`src/rtl/axi4_id_throttle.sv`:
```
// ---------------------------------------------------------------------------
// axi4_id_throttle
//
// Per-ID outstanding-transaction limiter and quiesce controller that sits
// between an AXI4 master and the ID fabric. Every payload passes straight
// through with zero latency. Only AW and AR valid/ready are gated.
//
// Two counters track each ID:
//   - wcnt counts open writes: AW accepted, B not yet returned.
//   - rcnt counts open reads: AR accepted, last R not yet returned.
//
// A new AW/AR is held off in either of these cases:
//   - its ID already has MAX_OUTSTANDING transactions open.
//   - drain_req is high.
//
// Ports:
//   clock, reset            sole clock; synchronous active-high reset
//   auto_in_aw_* / auto_out_aw_*   write-address channel, gated per ID
//   auto_in_ar_* / auto_out_ar_*   read-address channel, gated per ID
//   auto_in_w_*  / auto_out_w_*    write data, pure passthrough
//   auto_out_b_* / auto_in_b_*     write response, passthrough + monitored
//   auto_out_r_* / auto_in_r_*     read data, passthrough + monitored
//   drain_req               stop admitting new AW/AR while high
//   idle                    every counter is zero
//   underflow               sticky: response seen for an ID with no open txn
// ---------------------------------------------------------------------------
module axi4_id_throttle #(
  parameter  int ID_BITS         = 4,
  parameter  int MAX_OUTSTANDING = 4,
  localparam int CNT_W           = $clog2(MAX_OUTSTANDING + 1)
) (
  input  logic               clock,
  input  logic               reset,

  input  logic               auto_in_aw_valid,
  output logic               auto_in_aw_ready,
  input  logic [ID_BITS-1:0] auto_in_aw_bits_id,
  input  logic [31:0]        auto_in_aw_bits_addr,
  input  logic [7:0]         auto_in_aw_bits_len,
  input  logic [2:0]         auto_in_aw_bits_size,
  input  logic [1:0]         auto_in_aw_bits_burst,
  input  logic               auto_in_aw_bits_lock,
  input  logic [3:0]         auto_in_aw_bits_cache,
  input  logic [2:0]         auto_in_aw_bits_prot,
  input  logic [3:0]         auto_in_aw_bits_qos,
  input  logic [3:0]         auto_in_aw_bits_echo_tl_state_size,
  input  logic [3:0]         auto_in_aw_bits_echo_tl_state_source,
  output logic               auto_out_aw_valid,
  input  logic               auto_out_aw_ready,
  output logic [ID_BITS-1:0] auto_out_aw_bits_id,
  output logic [31:0]        auto_out_aw_bits_addr,
  output logic [7:0]         auto_out_aw_bits_len,
  output logic [2:0]         auto_out_aw_bits_size,
  output logic [1:0]         auto_out_aw_bits_burst,
  output logic               auto_out_aw_bits_lock,
  output logic [3:0]         auto_out_aw_bits_cache,
  output logic [2:0]         auto_out_aw_bits_prot,
  output logic [3:0]         auto_out_aw_bits_qos,
  output logic [3:0]         auto_out_aw_bits_echo_tl_state_size,
  output logic [3:0]         auto_out_aw_bits_echo_tl_state_source,

  input  logic               auto_in_ar_valid,
  output logic               auto_in_ar_ready,
  input  logic [ID_BITS-1:0] auto_in_ar_bits_id,
  input  logic [31:0]        auto_in_ar_bits_addr,
  input  logic [7:0]         auto_in_ar_bits_len,
  input  logic [2:0]         auto_in_ar_bits_size,
  input  logic [1:0]         auto_in_ar_bits_burst,
  input  logic               auto_in_ar_bits_lock,
  input  logic [3:0]         auto_in_ar_bits_cache,
  input  logic [2:0]         auto_in_ar_bits_prot,
  input  logic [3:0]         auto_in_ar_bits_qos,
  input  logic [3:0]         auto_in_ar_bits_echo_tl_state_size,
  input  logic [3:0]         auto_in_ar_bits_echo_tl_state_source,
  output logic               auto_out_ar_valid,
  input  logic               auto_out_ar_ready,
  output logic [ID_BITS-1:0] auto_out_ar_bits_id,
  output logic [31:0]        auto_out_ar_bits_addr,
  output logic [7:0]         auto_out_ar_bits_len,
  output logic [2:0]         auto_out_ar_bits_size,
  output logic [1:0]         auto_out_ar_bits_burst,
  output logic               auto_out_ar_bits_lock,
  output logic [3:0]         auto_out_ar_bits_cache,
  output logic [2:0]         auto_out_ar_bits_prot,
  output logic [3:0]         auto_out_ar_bits_qos,
  output logic [3:0]         auto_out_ar_bits_echo_tl_state_size,
  output logic [3:0]         auto_out_ar_bits_echo_tl_state_source,

  input  logic               auto_in_w_valid,
  output logic               auto_in_w_ready,
  input  logic [63:0]        auto_in_w_bits_data,
  input  logic [7:0]         auto_in_w_bits_strb,
  input  logic               auto_in_w_bits_last,
  output logic               auto_out_w_valid,
  input  logic               auto_out_w_ready,
  output logic [63:0]        auto_out_w_bits_data,
  output logic [7:0]         auto_out_w_bits_strb,
  output logic               auto_out_w_bits_last,

  input  logic               auto_out_b_valid,
  output logic               auto_out_b_ready,
  input  logic [ID_BITS-1:0] auto_out_b_bits_id,
  input  logic [1:0]         auto_out_b_bits_resp,
  input  logic [3:0]         auto_out_b_bits_echo_tl_state_size,
  input  logic [3:0]         auto_out_b_bits_echo_tl_state_source,
  output logic               auto_in_b_valid,
  input  logic               auto_in_b_ready,
  output logic [ID_BITS-1:0] auto_in_b_bits_id,
  output logic [1:0]         auto_in_b_bits_resp,
  output logic [3:0]         auto_in_b_bits_echo_tl_state_size,
  output logic [3:0]         auto_in_b_bits_echo_tl_state_source,

  input  logic               auto_out_r_valid,
  output logic               auto_out_r_ready,
  input  logic [ID_BITS-1:0] auto_out_r_bits_id,
  input  logic [63:0]        auto_out_r_bits_data,
  input  logic [1:0]         auto_out_r_bits_resp,
  input  logic [3:0]         auto_out_r_bits_echo_tl_state_size,
  input  logic [3:0]         auto_out_r_bits_echo_tl_state_source,
  input  logic               auto_out_r_bits_last,
  output logic               auto_in_r_valid,
  input  logic               auto_in_r_ready,
  output logic [ID_BITS-1:0] auto_in_r_bits_id,
  output logic [63:0]        auto_in_r_bits_data,
  output logic [1:0]         auto_in_r_bits_resp,
  output logic [3:0]         auto_in_r_bits_echo_tl_state_size,
  output logic [3:0]         auto_in_r_bits_echo_tl_state_source,
  output logic               auto_in_r_bits_last,

  input  logic               drain_req,
  output logic               idle,
  output logic               underflow
);

  localparam int               NUM_IDS = 1 << ID_BITS;
  localparam logic [CNT_W-1:0] CNT_MAX = CNT_W'(MAX_OUTSTANDING);

  logic [CNT_W-1:0]   wcnt [NUM_IDS];
  logic [CNT_W-1:0]   rcnt [NUM_IDS];
  logic               aw_block, ar_block;
  logic               aw_fire, ar_fire, b_fire, r_last_fire;
  logic [NUM_IDS-1:0] w_inc, w_dec, r_inc, r_dec;
  logic               under_hit;

  // Admission gating. The decision uses only registered counts, drain_req
  // and the request's own ID. A downstream ready therefore never feeds back
  // into its own valid. A response retiring this cycle only unblocks the
  // next cycle.
  assign aw_block = drain_req | (wcnt[auto_in_aw_bits_id] == CNT_MAX);
  assign ar_block = drain_req | (rcnt[auto_in_ar_bits_id] == CNT_MAX);

  assign auto_out_aw_valid = auto_in_aw_valid  & ~aw_block;
  assign auto_in_aw_ready  = auto_out_aw_ready & ~aw_block;
  assign auto_out_ar_valid = auto_in_ar_valid  & ~ar_block;
  assign auto_in_ar_ready  = auto_out_ar_ready & ~ar_block;

  assign aw_fire     = auto_out_aw_valid & auto_out_aw_ready;
  assign ar_fire     = auto_out_ar_valid & auto_out_ar_ready;
  assign b_fire      = auto_out_b_valid & auto_in_b_ready;
  assign r_last_fire = auto_out_r_valid & auto_in_r_ready & auto_out_r_bits_last;

  // Address payloads are straight copies; only valid/ready are touched above.
  assign auto_out_aw_bits_id                   = auto_in_aw_bits_id;
  assign auto_out_aw_bits_addr                 = auto_in_aw_bits_addr;
  assign auto_out_aw_bits_len                  = auto_in_aw_bits_len;
  assign auto_out_aw_bits_size                 = auto_in_aw_bits_size;
  assign auto_out_aw_bits_burst                = auto_in_aw_bits_burst;
  assign auto_out_aw_bits_lock                 = auto_in_aw_bits_lock;
  assign auto_out_aw_bits_cache                = auto_in_aw_bits_cache;
  assign auto_out_aw_bits_prot                 = auto_in_aw_bits_prot;
  assign auto_out_aw_bits_qos                  = auto_in_aw_bits_qos;
  assign auto_out_aw_bits_echo_tl_state_size   = auto_in_aw_bits_echo_tl_state_size;
  assign auto_out_aw_bits_echo_tl_state_source = auto_in_aw_bits_echo_tl_state_source;

  assign auto_out_ar_bits_id                   = auto_in_ar_bits_id;
  assign auto_out_ar_bits_addr                 = auto_in_ar_bits_addr;
  assign auto_out_ar_bits_len                  = auto_in_ar_bits_len;
  assign auto_out_ar_bits_size                 = auto_in_ar_bits_size;
  assign auto_out_ar_bits_burst                = auto_in_ar_bits_burst;
  assign auto_out_ar_bits_lock                 = auto_in_ar_bits_lock;
  assign auto_out_ar_bits_cache                = auto_in_ar_bits_cache;
  assign auto_out_ar_bits_prot                 = auto_in_ar_bits_prot;
  assign auto_out_ar_bits_qos                  = auto_in_ar_bits_qos;
  assign auto_out_ar_bits_echo_tl_state_size   = auto_in_ar_bits_echo_tl_state_size;
  assign auto_out_ar_bits_echo_tl_state_source = auto_in_ar_bits_echo_tl_state_source;

  // W is never gated. AXI allows write data ahead of its address, and the
  // slave owns that ordering, so holding W here could deadlock the fabric.
  assign auto_out_w_valid     = auto_in_w_valid;
  assign auto_in_w_ready      = auto_out_w_ready;
  assign auto_out_w_bits_data = auto_in_w_bits_data;
  assign auto_out_w_bits_strb = auto_in_w_bits_strb;
  assign auto_out_w_bits_last = auto_in_w_bits_last;

  assign auto_in_b_valid                     = auto_out_b_valid;
  assign auto_out_b_ready                    = auto_in_b_ready;
  assign auto_in_b_bits_id                   = auto_out_b_bits_id;
  assign auto_in_b_bits_resp                 = auto_out_b_bits_resp;
  assign auto_in_b_bits_echo_tl_state_size   = auto_out_b_bits_echo_tl_state_size;
  assign auto_in_b_bits_echo_tl_state_source = auto_out_b_bits_echo_tl_state_source;

  assign auto_in_r_valid                     = auto_out_r_valid;
  assign auto_out_r_ready                    = auto_in_r_ready;
  assign auto_in_r_bits_id                   = auto_out_r_bits_id;
  assign auto_in_r_bits_data                 = auto_out_r_bits_data;
  assign auto_in_r_bits_resp                 = auto_out_r_bits_resp;
  assign auto_in_r_bits_echo_tl_state_size   = auto_out_r_bits_echo_tl_state_size;
  assign auto_in_r_bits_echo_tl_state_source = auto_out_r_bits_echo_tl_state_source;
  assign auto_in_r_bits_last                 = auto_out_r_bits_last;

  // Per-ID increment/decrement strobes. An underflow is a decrement on a
  // zero counter with no increment on the same ID in the same cycle. When
  // an increment and a decrement land on one ID together, they cancel out.
  always_comb begin
    w_inc     = '0;
    w_dec     = '0;
    r_inc     = '0;
    r_dec     = '0;
    under_hit = 1'b0;
    for (int i = 0; i < NUM_IDS; i++) begin
      w_inc[i] = aw_fire     & (auto_in_aw_bits_id  == ID_BITS'(i));
      w_dec[i] = b_fire      & (auto_out_b_bits_id  == ID_BITS'(i));
      r_inc[i] = ar_fire     & (auto_in_ar_bits_id  == ID_BITS'(i));
      r_dec[i] = r_last_fire & (auto_out_r_bits_id  == ID_BITS'(i));
      if (w_dec[i] && !w_inc[i] && (wcnt[i] == '0)) under_hit = 1'b1;
      if (r_dec[i] && !r_inc[i] && (rcnt[i] == '0)) under_hit = 1'b1;
    end
  end

  // Counter state.
  //   - Increments saturate at the limit instead of wrapping.
  //   - Decrements stop at zero; the underflow flag records the bad response.
  //   - Reset clears everything, even with transactions still open downstream.
  always_ff @(posedge clock) begin
    if (reset) begin
      for (int i = 0; i < NUM_IDS; i++) begin
        wcnt[i] <= '0;
        rcnt[i] <= '0;
      end
      underflow <= 1'b0;
    end else begin
      for (int i = 0; i < NUM_IDS; i++) begin
        if (w_inc[i] && !w_dec[i] && (wcnt[i] != CNT_MAX))
          wcnt[i] <= wcnt[i] + 1'b1;
        else if (w_dec[i] && !w_inc[i] && (wcnt[i] != '0))
          wcnt[i] <= wcnt[i] - 1'b1;
        if (r_inc[i] && !r_dec[i] && (rcnt[i] != CNT_MAX))
          rcnt[i] <= rcnt[i] + 1'b1;
        else if (r_dec[i] && !r_inc[i] && (rcnt[i] != '0))
          rcnt[i] <= rcnt[i] - 1'b1;
      end
      if (under_hit) underflow <= 1'b1;
    end
  end

  // idle comes from registered counts only. It therefore trails the last
  // retiring response by exactly one cycle.
  always_comb begin
    idle = 1'b1;
    for (int i = 0; i < NUM_IDS; i++) begin
      if ((wcnt[i] != '0) || (rcnt[i] != '0)) idle = 1'b0;
    end
  end

endmodule

```
`config.mk`:
```
export PLATFORM = asap7
export DESIGN_NAME = axi4_id_throttle
export DESIGN_NICKNAME = d
export VERILOG_FILES = /design/src/rtl/axi4_id_throttle.sv
export SDC_FILE = /design/constraint.sdc
export NUM_CORES = 1
export LEC_CHECK = 0
export BUFFER_PORTS_ARGS = -buffer_cell BUFx4_ASAP7_75t_R
export CAP_MARGIN = 20
export CORE_AREA = 3 3 22.6 22.8
export CORNER = TC
export DETAILED_ROUTE_END_ITERATION = 16
export DIE_AREA = 0 0 25.6 25.8
export PLACE_DENSITY = 0.74
export SKIP_LAST_GASP = 1
export SYNTH_ARGS = -nofsm -noshare
export SYNTH_HDL_FRONTEND = slang
export SYNTH_SLANG_ARGS = --single-unit
```
`constraint.sdc`:
```
# times in ps, capacitances in fF
create_clock -name clock -period 1100 [get_ports clock]
set_input_delay 0 -clock clock [delete_from_list [all_inputs] [get_ports clock]]
set_output_delay 0 -clock clock [all_outputs]
set_load 5 [all_outputs]
```
Word-level counts from Yosys, hierarchy flattened
Memory sizes are Yosys's and may differ from the RTL's.
Index checks and enable logic that the tools add are counted.
{ "totals": {"latch_bits": 0, "wordCells": 948, "romBits": 0, "ram_bits": 96, "out_inout_bits": 316, "mem_count": 2, "regBits": 1, "in_bits": 317} }
{ "op_classes": {"shifts": 0, "magnitude_cmp": 0, "bitwise": 141, "addsub": 64, "div": 0, "n_mul": 0, "reduce_logical": 308, "eq_ne": 94, "n_mux": 338} }
{ "memory_table": {"columns": ["name", "depth", "word_bits", "read_ports", "rd_clocked_by_memory_dff", "write_ports", "line_no", "text"], "rows": [
  ["rcnt", 16, 3, 17, 0, 16, "139", "logic [CNT_W-1:0] rcnt [NUM_IDS];"],
  ["wcnt", 16, 3, 17, 0, 16, "138", "logic [CNT_W-1:0] wcnt [NUM_IDS];"]
]} }
{ "ops": {"columns": ["operator", "count"], "rows": [
  ["2-to-1 mux 1 bit", 274],
  ["2-to-1 mux 3 bit", 64],
  ["logical AND 1 bit", 160],
  ["equality test 4 bit (second input constant)", 32],
  ["adder 3 x 1 -> 3 bit (second input constant)", 32],
  ["zero test 3 bit", 32],
  ["!= test 3 bit (second input constant)", 32],
  ["nonzero test 3 bit", 32],
  ["subtractor 3 x 1 -> 3 bit (second input constant)", 32],
  ["bitwise AND 1 bit", 73],
  ["OR 1 bit", 66],
  ["equality test 4 x 3 -> 1 bit (second input constant)", 16],
  ["zero test 1 bit", 64],
  ["equality test 4 x 2 -> 1 bit (second input constant)", 8],
  ["equality test 4 x 1 -> 1 bit (second input constant)", 4],
  ["zero test 4 bit", 4],
  ["logical OR 1 bit", 16],
  ["equality test 3 bit (second input constant)", 2],
  ["NOT 1 bit", 2]
]} }

Depth between registers and ports, before layout
Gate-level depths: netlist (run 1).
An unclocked memory read counts as a cell.
{ "logic_depth": {"ltp_word": 42, "depth_mapped": 12} }

Worst setup path before layout (run 1)
Ideal clock, no wire load.
{ "synth_path": {"path_kind": "register to register", "from": "memory rcnt[5][0] in the netlist's numbering", "to": "memory rcnt[3][2] in the netlist's numbering", "period_less_slack_ps": 414.7, "arrival_ps": 394.1, "required_ps": 1079.4, "stages_incl_launch_ff": 12, "setup_ps": 20.6, "path_slack_ps": 685.3, "n_path_buf": 2, "cell_sequence": "DFFHQNx1 > BUFx2 > AND2x2 > AO21x1 > AOI22x1 > AOI221x1 > OR4x1 > BUFx2 > OA211x2 > AND3x1 > OR4x1 > NAND2x1"} }
{ "synth_rtl": {"columns": ["element", "line_no"], "rows": [
  ["start, declared", "139"]
]} }

==> flow_metrics.env, run 1 <==
export IMPL_register_area_sq_um=28.3
export IMPL_postCtsSetupRepairBufs=0
export IMPL_grt_ovfl_total=0
export IMPL_ys_flop_type="DFFHQNx1"
export IMPL_fin_crit_sh_pct=44.7
export IMPL_dp_hpwl_microns=2970
export IMPL_vias=11000
export IMPL_m2_length_microns=1090
export IMPL_fp_dieW_microns=25.6
export IMPL_avgSynthCellArea_sq_um=0.104
export IMPL_cts_buffers_inserted=9
export IMPL_core_area_sq_um=380
export IMPL_routed_wl_m3_microns=1400
export IMPL_synth_seq_area_share_pct=18.8
export IMPL_grt_max_degree=57
export IMPL_gr_usage_all_layers_pct=6.47
export IMPL_synth_seq_cells=97
export IMPL_wl_per_cell_microns=2.91
export IMPL_worstSetupPathType="reg -> reg"
export IMPL_cp_endpoint="rcnt[6][2]"
export IMPL_yosys_warnings=1
export IMPL_yosysUniqueCellTypes=40
export IMPL_grt_pass1_vias=9971
export IMPL_antenna_left=0
export IMPL_worstReg2RegEnd="rcnt[6][2]"
export IMPL_arrival_ps=559
export IMPL_numPortBuffers=54
export IMPL_reg2regPathDepth=9
export IMPL_rsz0062_at_grt="no"
export IMPL_clock_fmax_mhz=2030
export IMPL_multi_input_area_sq_um=89.1
export IMPL_drc=0
export IMPL_cts_resized=0
export IMPL_cp_required_ps=1167
export IMPL_synth_most_common_cell="BUFx2"
export IMPL_path_cells="AND2x2 -> AO21x1 -> AOI22x1 -> AOI221x1 -> OR5x1 -> OR4x1 -> OR4x1 -> OA211x2 -> AO21x2"
export IMPL_syn_area_sq_um=151
export IMPL_syn2layout_area_growth_pct=-10.6
export IMPL_fin_setup_tns_ps=0
export IMPL_fp_dieH_microns=25.8
export IMPL_cp_max_fo=16
export IMPL_via_per_inst=8.49
export IMPL_cp_startpoint="rcnt[13][0]"
export IMPL_async_flop_share_pct=0
export IMPL_drtIter0Drc=220
export IMPL_synth_top_area_share_pct=18.8
export IMPL_synth_area_leaders="DFFHQNx1, BUFx2, AND3x1, AND2x2, NAND2x1"
export IMPL_power_mw=0.239
export IMPL_syn_num_nets=1771
export IMPL_fill_cells=1776
export IMPL_dp_cells=1273
export IMPL_period_needed_ps=492
export IMPL_yosys_top_cells_count="BUFx2, INVx1, AND3x1, DFFHQNx1, AND2x2"
export IMPL_drt_first_pass_iters=4
export IMPL_clockBufferDepth=2
export IMPL_worst_pin_slew_ps=169
export IMPL_synthCells=1454
export IMPL_drv_slew=0
export IMPL_worstReg2RegStart="rcnt[13][0]"
export IMPL_routed_wl_microns=3760
export IMPL_io_pin_count=633
export IMPL_slowest_delay_ps=108
export IMPL_r2r_setup_slack_ps=608
export IMPL_slew_limit_headroom_pct=47.1
export IMPL_finClkSkew_ps=5.68
export IMPL_htreeDepth=3
export IMPL_crit_path_start_kind="register"
export IMPL_cts_tree="built"
export IMPL_hp_class="in -> out"
export IMPL_fin_nets=1460
export IMPL_min_from="auto_out_r_bits_data[43]"
export IMPL_rows=72
export IMPL_yosys_area_top_type="DFFHQNx1"
export IMPL_drv_cap=0
export IMPL_drive_gt1_share_pct=27.5
export IMPL_cellPowerDensity_nw_per_um2=1770
export IMPL_cts_hold_buffers=3
export IMPL_gp_congestion=0.579
export IMPL_run_status="finished, final reports clean"
export IMPL_finalHoldViolCount=0
export IMPL_finalSetupViolations=0
export IMPL_die_area_sq_um=660
export IMPL_initial_core_util_pct=39.7
export IMPL_crit_slowest_cell="OR5x1"
export IMPL_diodes=0
export IMPL_grt_pass1_wl_microns=5490
export IMPL_end_kind="register"
export IMPL_peakVddDrop_v=0.000767
export IMPL_cts_clk_slew_worst_paths_ps=31
export IMPL_dr_wl_m4_microns=708
export IMPL_clock_sinks=97
export IMPL_instances_no_fill=1292
export IMPL_crit_path_frequent_cell="OR4x1"
export IMPL_clk_latency_ps=71
export IMPL_cts_root_buf="BUFx4"
export IMPL_power_leakage_nw=133
-- area by class of cell --
type / instances / area share [%]
Clock buffer: 14 / 1.56
Clock inverter: 2 / 0.108
Inverter: 117 / 3.82
Multi-Input combinational cell: 859 / 66.0
Sequential cell: 97 / 21.0
Tap cell: 144 / 3.11
Timing Repair Buffer: 59 / 4.38
-- critical path: cells and delay by family (launching register included) --
kind               cells  cell delay, ps
AOI/OAI and AO/OA      5             155
DFF                    1              72
and+or+nand+nor        4             257
-- sequential cells by signal, indices dropped and copies added, names as in the netlist --
register and flops:
rcnt 48, underflow 1, wcnt 48
-- worst min path at each step --
stage                                                   to  cells after the start
floorplan             auto_in_b_bits_echo_tl_state_size[0]                      1
global placement    auto_in_b_bits_echo_tl_state_source[3]                      0
detailed placement  auto_in_b_bits_echo_tl_state_source[3]                      0
CTS                 auto_in_b_bits_echo_tl_state_source[3]                      0
global route                       auto_in_r_bits_data[36]                      0
finish                             auto_in_r_bits_data[43]                      0
-- per-stage QoR --
step	area (sq um)	util [%]	hold WS [ps]	setup slack, ps
after floorplan	151	-	23.1	685
after global placement	132	34.8	0.103	624
after detailed placement	132	34.8	0.103	620
after CTS	135	35.5	0.103	617
after global routing	135	35.5	0.110	601
final	135	35.5	0.101	608
-- logic make-up after synthesis --
| family | count (synthesis) | synth area share, % |
|---|---|---|
| buffers and inverters | 498 | 22.2 |
| xor gates and xnor gates | 16 | 1.70 |
| and+or+nand+nor | 540 | 33.8 |
| AOI/OAI and AO/OA | 303 | 23.5 |
| DFF | 97 | 18.8 |
-- report_power, final --
group	switching [mW]	leakage (nW)	internal (mW)	total [mW]
logic	0.0306	109	0.0219	0.0527
clock network	0.0372	3.00	0.0377	0.0750
registers	0.00371	21.3	0.108	0.111
-- cell usage in the layout, fill, tap and decap left out, types with 11 or more instances in the layout --
master	n
BUFx4	63
AND3x1	102
XNOR2x2	15
DFFHQNx1	97
INVx1	115
OAI21x1	47
AND4x1	31
AND2x2	91
OR3x1	45
OA21x2	44
AOI22x1	11
AOI21x1	33
OR2x2	23
AO21x1	71
NOR3x1	18
NOR2x1	61
OA211x2	48
NAND2x1	85
OR4x1	50
OR5x1	17
-- routing by layer --
layer  global-route usage (%)  part of all wire (%)  vias to the layer above
M7                      0.278                  0.48                        -
M6                       2.10                   3.1                       12
M5                       4.11                    11                      172
M4                       4.50                    19                      434
M3                       10.2                    37                      706
M2                       12.2                    29                     5557
M1                          -                     -                     4091
(Power assumes the default switching activity.)
==> run 2, diff against run 1 <==
==> constraint.sdc (replaced) <==
# times in ps, capacitances in fF
create_clock -name clock -period 460 [get_ports clock]
set_input_delay 0 -clock clock [delete_from_list [all_inputs] [get_ports clock]]
set_output_delay 0 -clock clock [all_outputs]
set_load 5 [all_outputs]
==> flow_metrics.env, run 2 (same netlist as run 1, synthesis figures left out) <==
export IMPL_period_needed_ps=449
export IMPL_worstSetupPathType="reg -> reg"
export IMPL_drt_first_pass_iters=4
export IMPL_hp_class="in -> out"
export IMPL_cellPowerDensity_nw_per_um2=3860
export IMPL_fp_dieW_microns=25.6
export IMPL_clock_fmax_mhz=2230
export IMPL_drc=0
export IMPL_gp_congestion=0.598
export IMPL_clock_sinks=97
export IMPL_worst_slack_ps=10.9
export IMPL_clk_latency_ps=72
export IMPL_cp_max_fo=11
export IMPL_drv_slew=0
export IMPL_grt_ovfl_total=0
export IMPL_via_per_inst=8.49
export IMPL_power_leakage_nw=144
export IMPL_fin_nets=1522
export IMPL_run_status="finished, final reports clean"
export IMPL_rsz0062_at_grt="no"
export IMPL_pre_cts_ws_ps=24.2
export IMPL_drv_cap=0
export IMPL_finalHoldViolCount=0
export IMPL_grt_pass1_vias=10100
export IMPL_crit_path_start_kind="register"
export IMPL_rows=72
export IMPL_finClkSkew_ps=7.22
export IMPL_core_area_sq_um=380
export IMPL_syn2layout_area_growth_pct=-7.34
export IMPL_fin_setup_tns_ps=0
export IMPL_grt_pass1_wl_microns=5620
export IMPL_grt_max_degree=53
export IMPL_routed_wl_m3_microns=1470
export IMPL_antenna_left=0
export IMPL_cts_root_buf="BUFx4"
export IMPL_drive_gt1_share_pct=31.2
export IMPL_die_area_sq_um=660
export IMPL_path_cells="AND2x2 -> AO21x1 -> AOI22x1 -> AOI221x1 -> OR5x1 -> OA211x2 -> OR4x1 -> OR4x1 -> OA31x2"
export IMPL_drtIter0Drc=239
export IMPL_layout_common_cells="INVx1, AND3x1, DFFHQNx1"
export IMPL_cts_clk_slew_worst_paths_ps=29
export IMPL_cp_required_ps=529
export IMPL_reg_largest_list="rcnt: 48 flops, wcnt: 48 flops, underflow: 1 flops"
export IMPL_crit_path_frequent_cell="OR4x1"
export IMPL_io_pin_count=633
export IMPL_clockBufferDepth=2
export IMPL_dr_wl_m4_microns=750
export IMPL_arrival_ps=518
export IMPL_numPortBuffers=54
export IMPL_m2_length_microns=1110
export IMPL_initial_core_util_pct=39.7
export IMPL_wl_per_cell_microns=2.88
export IMPL_fp_dieH_microns=25.8
export IMPL_vias=11500
export IMPL_fin_crit_sh_pct=97.6
export IMPL_slew_limit_headroom_pct=40.9
export IMPL_peakVddDrop_v=0.00178
export IMPL_slowest_delay_ps=97
export IMPL_htreeDepth=3
export IMPL_worst_pin_slew_ps=189
export IMPL_gr_usage_all_layers_pct=6.63
export IMPL_end_kind="register"
export IMPL_routed_wl_microns=3890
export IMPL_crit_slowest_cell="OR5x1"
export IMPL_dp_hpwl_microns=3120
export IMPL_cts_buffers_inserted=9
export IMPL_diodes=0
export IMPL_cts_tree="built"
export IMPL_final_common_cell="INVx1"
export IMPL_finalSetupViolations=0
export IMPL_postCtsSetupRepairBufs=0
## run 2: cell count changes in the layout (fill, tap and decap cells not counted)
cell    previous run  this run
BUFx10             0         1
BUFx3              2        62
BUFx24             2         0
BUFx2              4         2
BUFx6f             0         3
INVx3              2         5
BUFx4f             2         0
## run 2: where the power goes
part	internal [mW]	switching (mW)	total [mW]
registers	0.257	0.00415	0.261
clock network	0.0491	0.0905	0.140
logic	0.0583	0.0804	0.139
total	0.364	0.175	0.540
## run 2: path summary, 6_finish.rpt
kind / startpoint / to / slack [ps] / cells past startpoint
min: auto_out_r_bits_data[43] / auto_in_r_bits_data[43] / 0.1 / 0
min reg2reg: wcnt[9][2] / wcnt[9][2] / 59 / 1
max reg2reg: rcnt[13][1] / underflow / 11 / 9
max: rcnt[13][1] / underflow / 11 / 9
## run 2: metrics by stage
step | utilization, % | hold slack [ps] | std cells | cell area [sq um] | power (mW)
final | 36.8 | 0.101 | 1353 | 140 | 0.540
after global placement | 36.3 | 0.103 | 1336 | 138 | 0.408
after detailed placement | 36.3 | 0.103 | 1336 | 138 | 0.409
after floorplan | - | 23.1 | 1454 | 151 | 0.491
after CTS | 36.8 | 0.103 | 1353 | 140 | 0.540
after global routing | 36.8 | 0.110 | 1353 | 140 | 0.554
## run 2: critical path: cells and delay by family (launching register included)
family	cells	cell delay, ps
compound gates	5	162
flops	1	69
simple gates	4	216
## run 2: timing repair
action,CTS,global route
hold endpoints to repair,8,0
gates resized for setup,0,0
hold buffers,2,0
## run 2: layout make-up
cell class	count	area, sq um
fill	1818	240
multi-input combinational	859	89.1
sequential	97	28.3
timing repair buffer	121	11.5
inverter	117	5.15
tap	144	4.20
clock buffer	10	1.12
clock inverter	5	0.365
## run 2: layer usage
metal / vias up / share of wire [%] / GRT usage [%]
M1: 4214 / - / -
M2: 5850 / 29 / 12.3
M3: 799 / 38 / 10.7
M4: 443 / 19 / 4.79
M5: 170 / 11 / 3.95
M6: 12 / 3.0 / 2.10
M7: - / 0.46 / 0.278
==> run 3, diff against run 2 <==
--- a/config.mk
+++ b/config.mk
@@ -5,7 +5,7 @@
 export SDC_FILE = /design/constraint.sdc
 export NUM_CORES = 1
 export LEC_CHECK = 0
-export BUFFER_PORTS_ARGS = -buffer_cell BUFx4_ASAP7_75t_R
+export BUFFER_PORTS_ARGS = -buffer_cell BUFx2_ASAP7_75t_R
 export CAP_MARGIN = 20
 export CORE_AREA = 3 3 22.6 22.8
 export CORNER = TC
==> flow_metrics.env, run 3 (same netlist as run 1, synthesis figures left out) <==
export IMPL_run_status="finished, final reports clean"
export IMPL_grt_max_degree=38
export IMPL_worst_path_buf_inv=1
export IMPL_layout_common_cells="INVx1, AND3x1, DFFHQNx1"
export IMPL_power_leakage_nw=141
export IMPL_vias=11400
export IMPL_dp_hpwl_microns=3130
export IMPL_numPortBuffers=54
export IMPL_clk_latency_ps=72
export IMPL_drv_cap=0
export IMPL_rsz0062_at_grt="no"
export IMPL_finalHoldViolCount=0
export IMPL_crit_path_start_kind="register"
export IMPL_drtIter0Drc=252
export IMPL_pre_cts_ws_ps=22.9
export IMPL_syn2layout_area_growth_pct=-8.17
export IMPL_io_pin_count=633
export IMPL_diodes=0
export IMPL_slowest_delay_ps=88
export IMPL_drive_gt1_share_pct=31.0
export IMPL_cellPowerDensity_nw_per_um2=4120
export IMPL_fin_crit_sh_pct=97.8
export IMPL_placed_area_sq_um=136
export IMPL_peakVddDrop_v=0.00212
export IMPL_gr_usage_all_layers_pct=6.68
export IMPL_cp_max_fo=11
export IMPL_clockBufferDepth=2
export IMPL_grt_ovfl_total=0
export IMPL_grt_pass1_wl_microns=5650
export IMPL_routed_wl_microns=3900
export IMPL_gp_congestion=0.596
export IMPL_finalSetupViolations=0
export IMPL_cts_buffers_inserted=9
export IMPL_worst_pin_slew_ps=140
export IMPL_crit_slowest_cell="OR5x1"
export IMPL_worstSetupPathType="reg -> reg"
export IMPL_clock_sinks=97
export IMPL_crit_path_frequent_cell="OR4x1"
export IMPL_wl_per_cell_microns=2.89
export IMPL_worst_slack_ps=9.94
export IMPL_end_kind="register"
export IMPL_fp_dieW_microns=25.6
export IMPL_initial_core_util_pct=39.7
export IMPL_core_area_sq_um=380
export IMPL_antenna_left=0
export IMPL_cts_root_buf="BUFx4"
export IMPL_cts_tree="built"
export IMPL_finClkSkew_ps=5.52
export IMPL_slew_limit_headroom_pct=56.4
export IMPL_hp_class="in -> out"
export IMPL_drc=0
export IMPL_arrival_ps=520
export IMPL_clock_fmax_mhz=2220
export IMPL_fp_dieH_microns=25.8
export IMPL_period_needed_ps=450
export IMPL_fin_nets=1518
export IMPL_rows=72
export IMPL_drt_first_pass_iters=4
export IMPL_postCtsSetupRepairBufs=0
export IMPL_via_per_inst=8.45
export IMPL_final_common_cell="INVx1"
export IMPL_power_mw=0.570
export IMPL_die_area_sq_um=660
export IMPL_path_cells="AND2x2 -> AO21x1 -> AOI22x1 -> AOI221x1 -> BUFx3 -> OR5x1 -> OA211x2 -> OR4x1 -> OR4x1 -> OA31x2"
export IMPL_htreeDepth=3
export IMPL_cp_required_ps=530
export IMPL_crit_family="simple AND/OR/NAND/NOR gates"
export IMPL_reg_largest_list="rcnt: 48 flops, wcnt: 48 flops, underflow: 1 flops"
export IMPL_cts_clk_slew_worst_paths_ps=30
export IMPL_grt_pass1_vias=10100
export IMPL_drv_slew=0
export IMPL_fin_setup_tns_ps=0
export IMPL_final_cell_area_sq_um=138
run 3: cell types whose count changed in the layout (fill, tap and decap cells not counted), sizes merged:
cell  before  now
INV      122  120
BUF      131  130
run 3: area by class of cell:
| class | count | area [sq um] |
|---|---|---|
| tap | 144 | 4.20 |
| inverter | 117 | 5.15 |
| fill | 1796 | 242 |
| multi-input combinational | 859 | 89.1 |
| sequential | 97 | 28.3 |
| clock inverter | 3 | 0.306 |
| timing repair buffer | 117 | 9.56 |
| clock buffer | 13 | 1.88 |
run 3: power breakdown:
group	internal [mW]	total, mW	leakage (nW)	switching (mW)
sequential	0.257	0.262	21.3	0.00505
clock	0.0830	0.176	2.92	0.0926
combinational	0.0527	0.132	117	0.0791
total	0.393	0.570	141	0.177
run 3: worst paths after layout:
path | to | slack, ps | from | cells after the start
setup / recovery | underflow | 10 | rcnt[13][1] | 10
hold / removal | auto_in_r_bits_data[43] | 0.1 | auto_out_r_bits_data[43] | 0
setup reg to reg | underflow | 10 | rcnt[13][1] | 10
hold reg to reg | wcnt[9][2] | 58 | wcnt[9][2] | 1
run 3: through the flow:
stage               cells  util (%)  hold WS [ps]
CTS                  1350      36.4         0.103
global placement     1330      35.8         0.103
floorplan            1454         -          23.1
detailed placement   1330      35.8         0.103
finish               1350      36.4         0.101
global route         1350      36.4         0.110
run 3: layer usage:
layer / global-route usage [%] / share of wire, % / wire length (microns) / vias to the layer above
M7: 0.278 / 0.46 / 18 / -
M6: 2.10 / 3.1 / 119 / 12
M5: 3.89 / 11 / 418 / 170
M4: 4.91 / 19 / 747 / 452
M3: 11.0 / 38 / 1500 / 790
M2: 12.2 / 28 / 1100 / 5776
M1: - / - / - / 4207
run 3: worst register-to-register path, stage by stage, from the launching register on:
cell and delay, ps:
DFFHQNx1 69, AND2x2 36, AO21x1 27, AOI22x1 19, AOI221x1 27, BUFx3 31
OR5x1 88, OA211x2 49, OR4x1 36, OR4x1 41, OA31x2 25
run 3: timing repair:
item,in CTS,in global routing
hold buffers,4,0
resized for setup,0,0
endpoints found under the hold margin,9,0
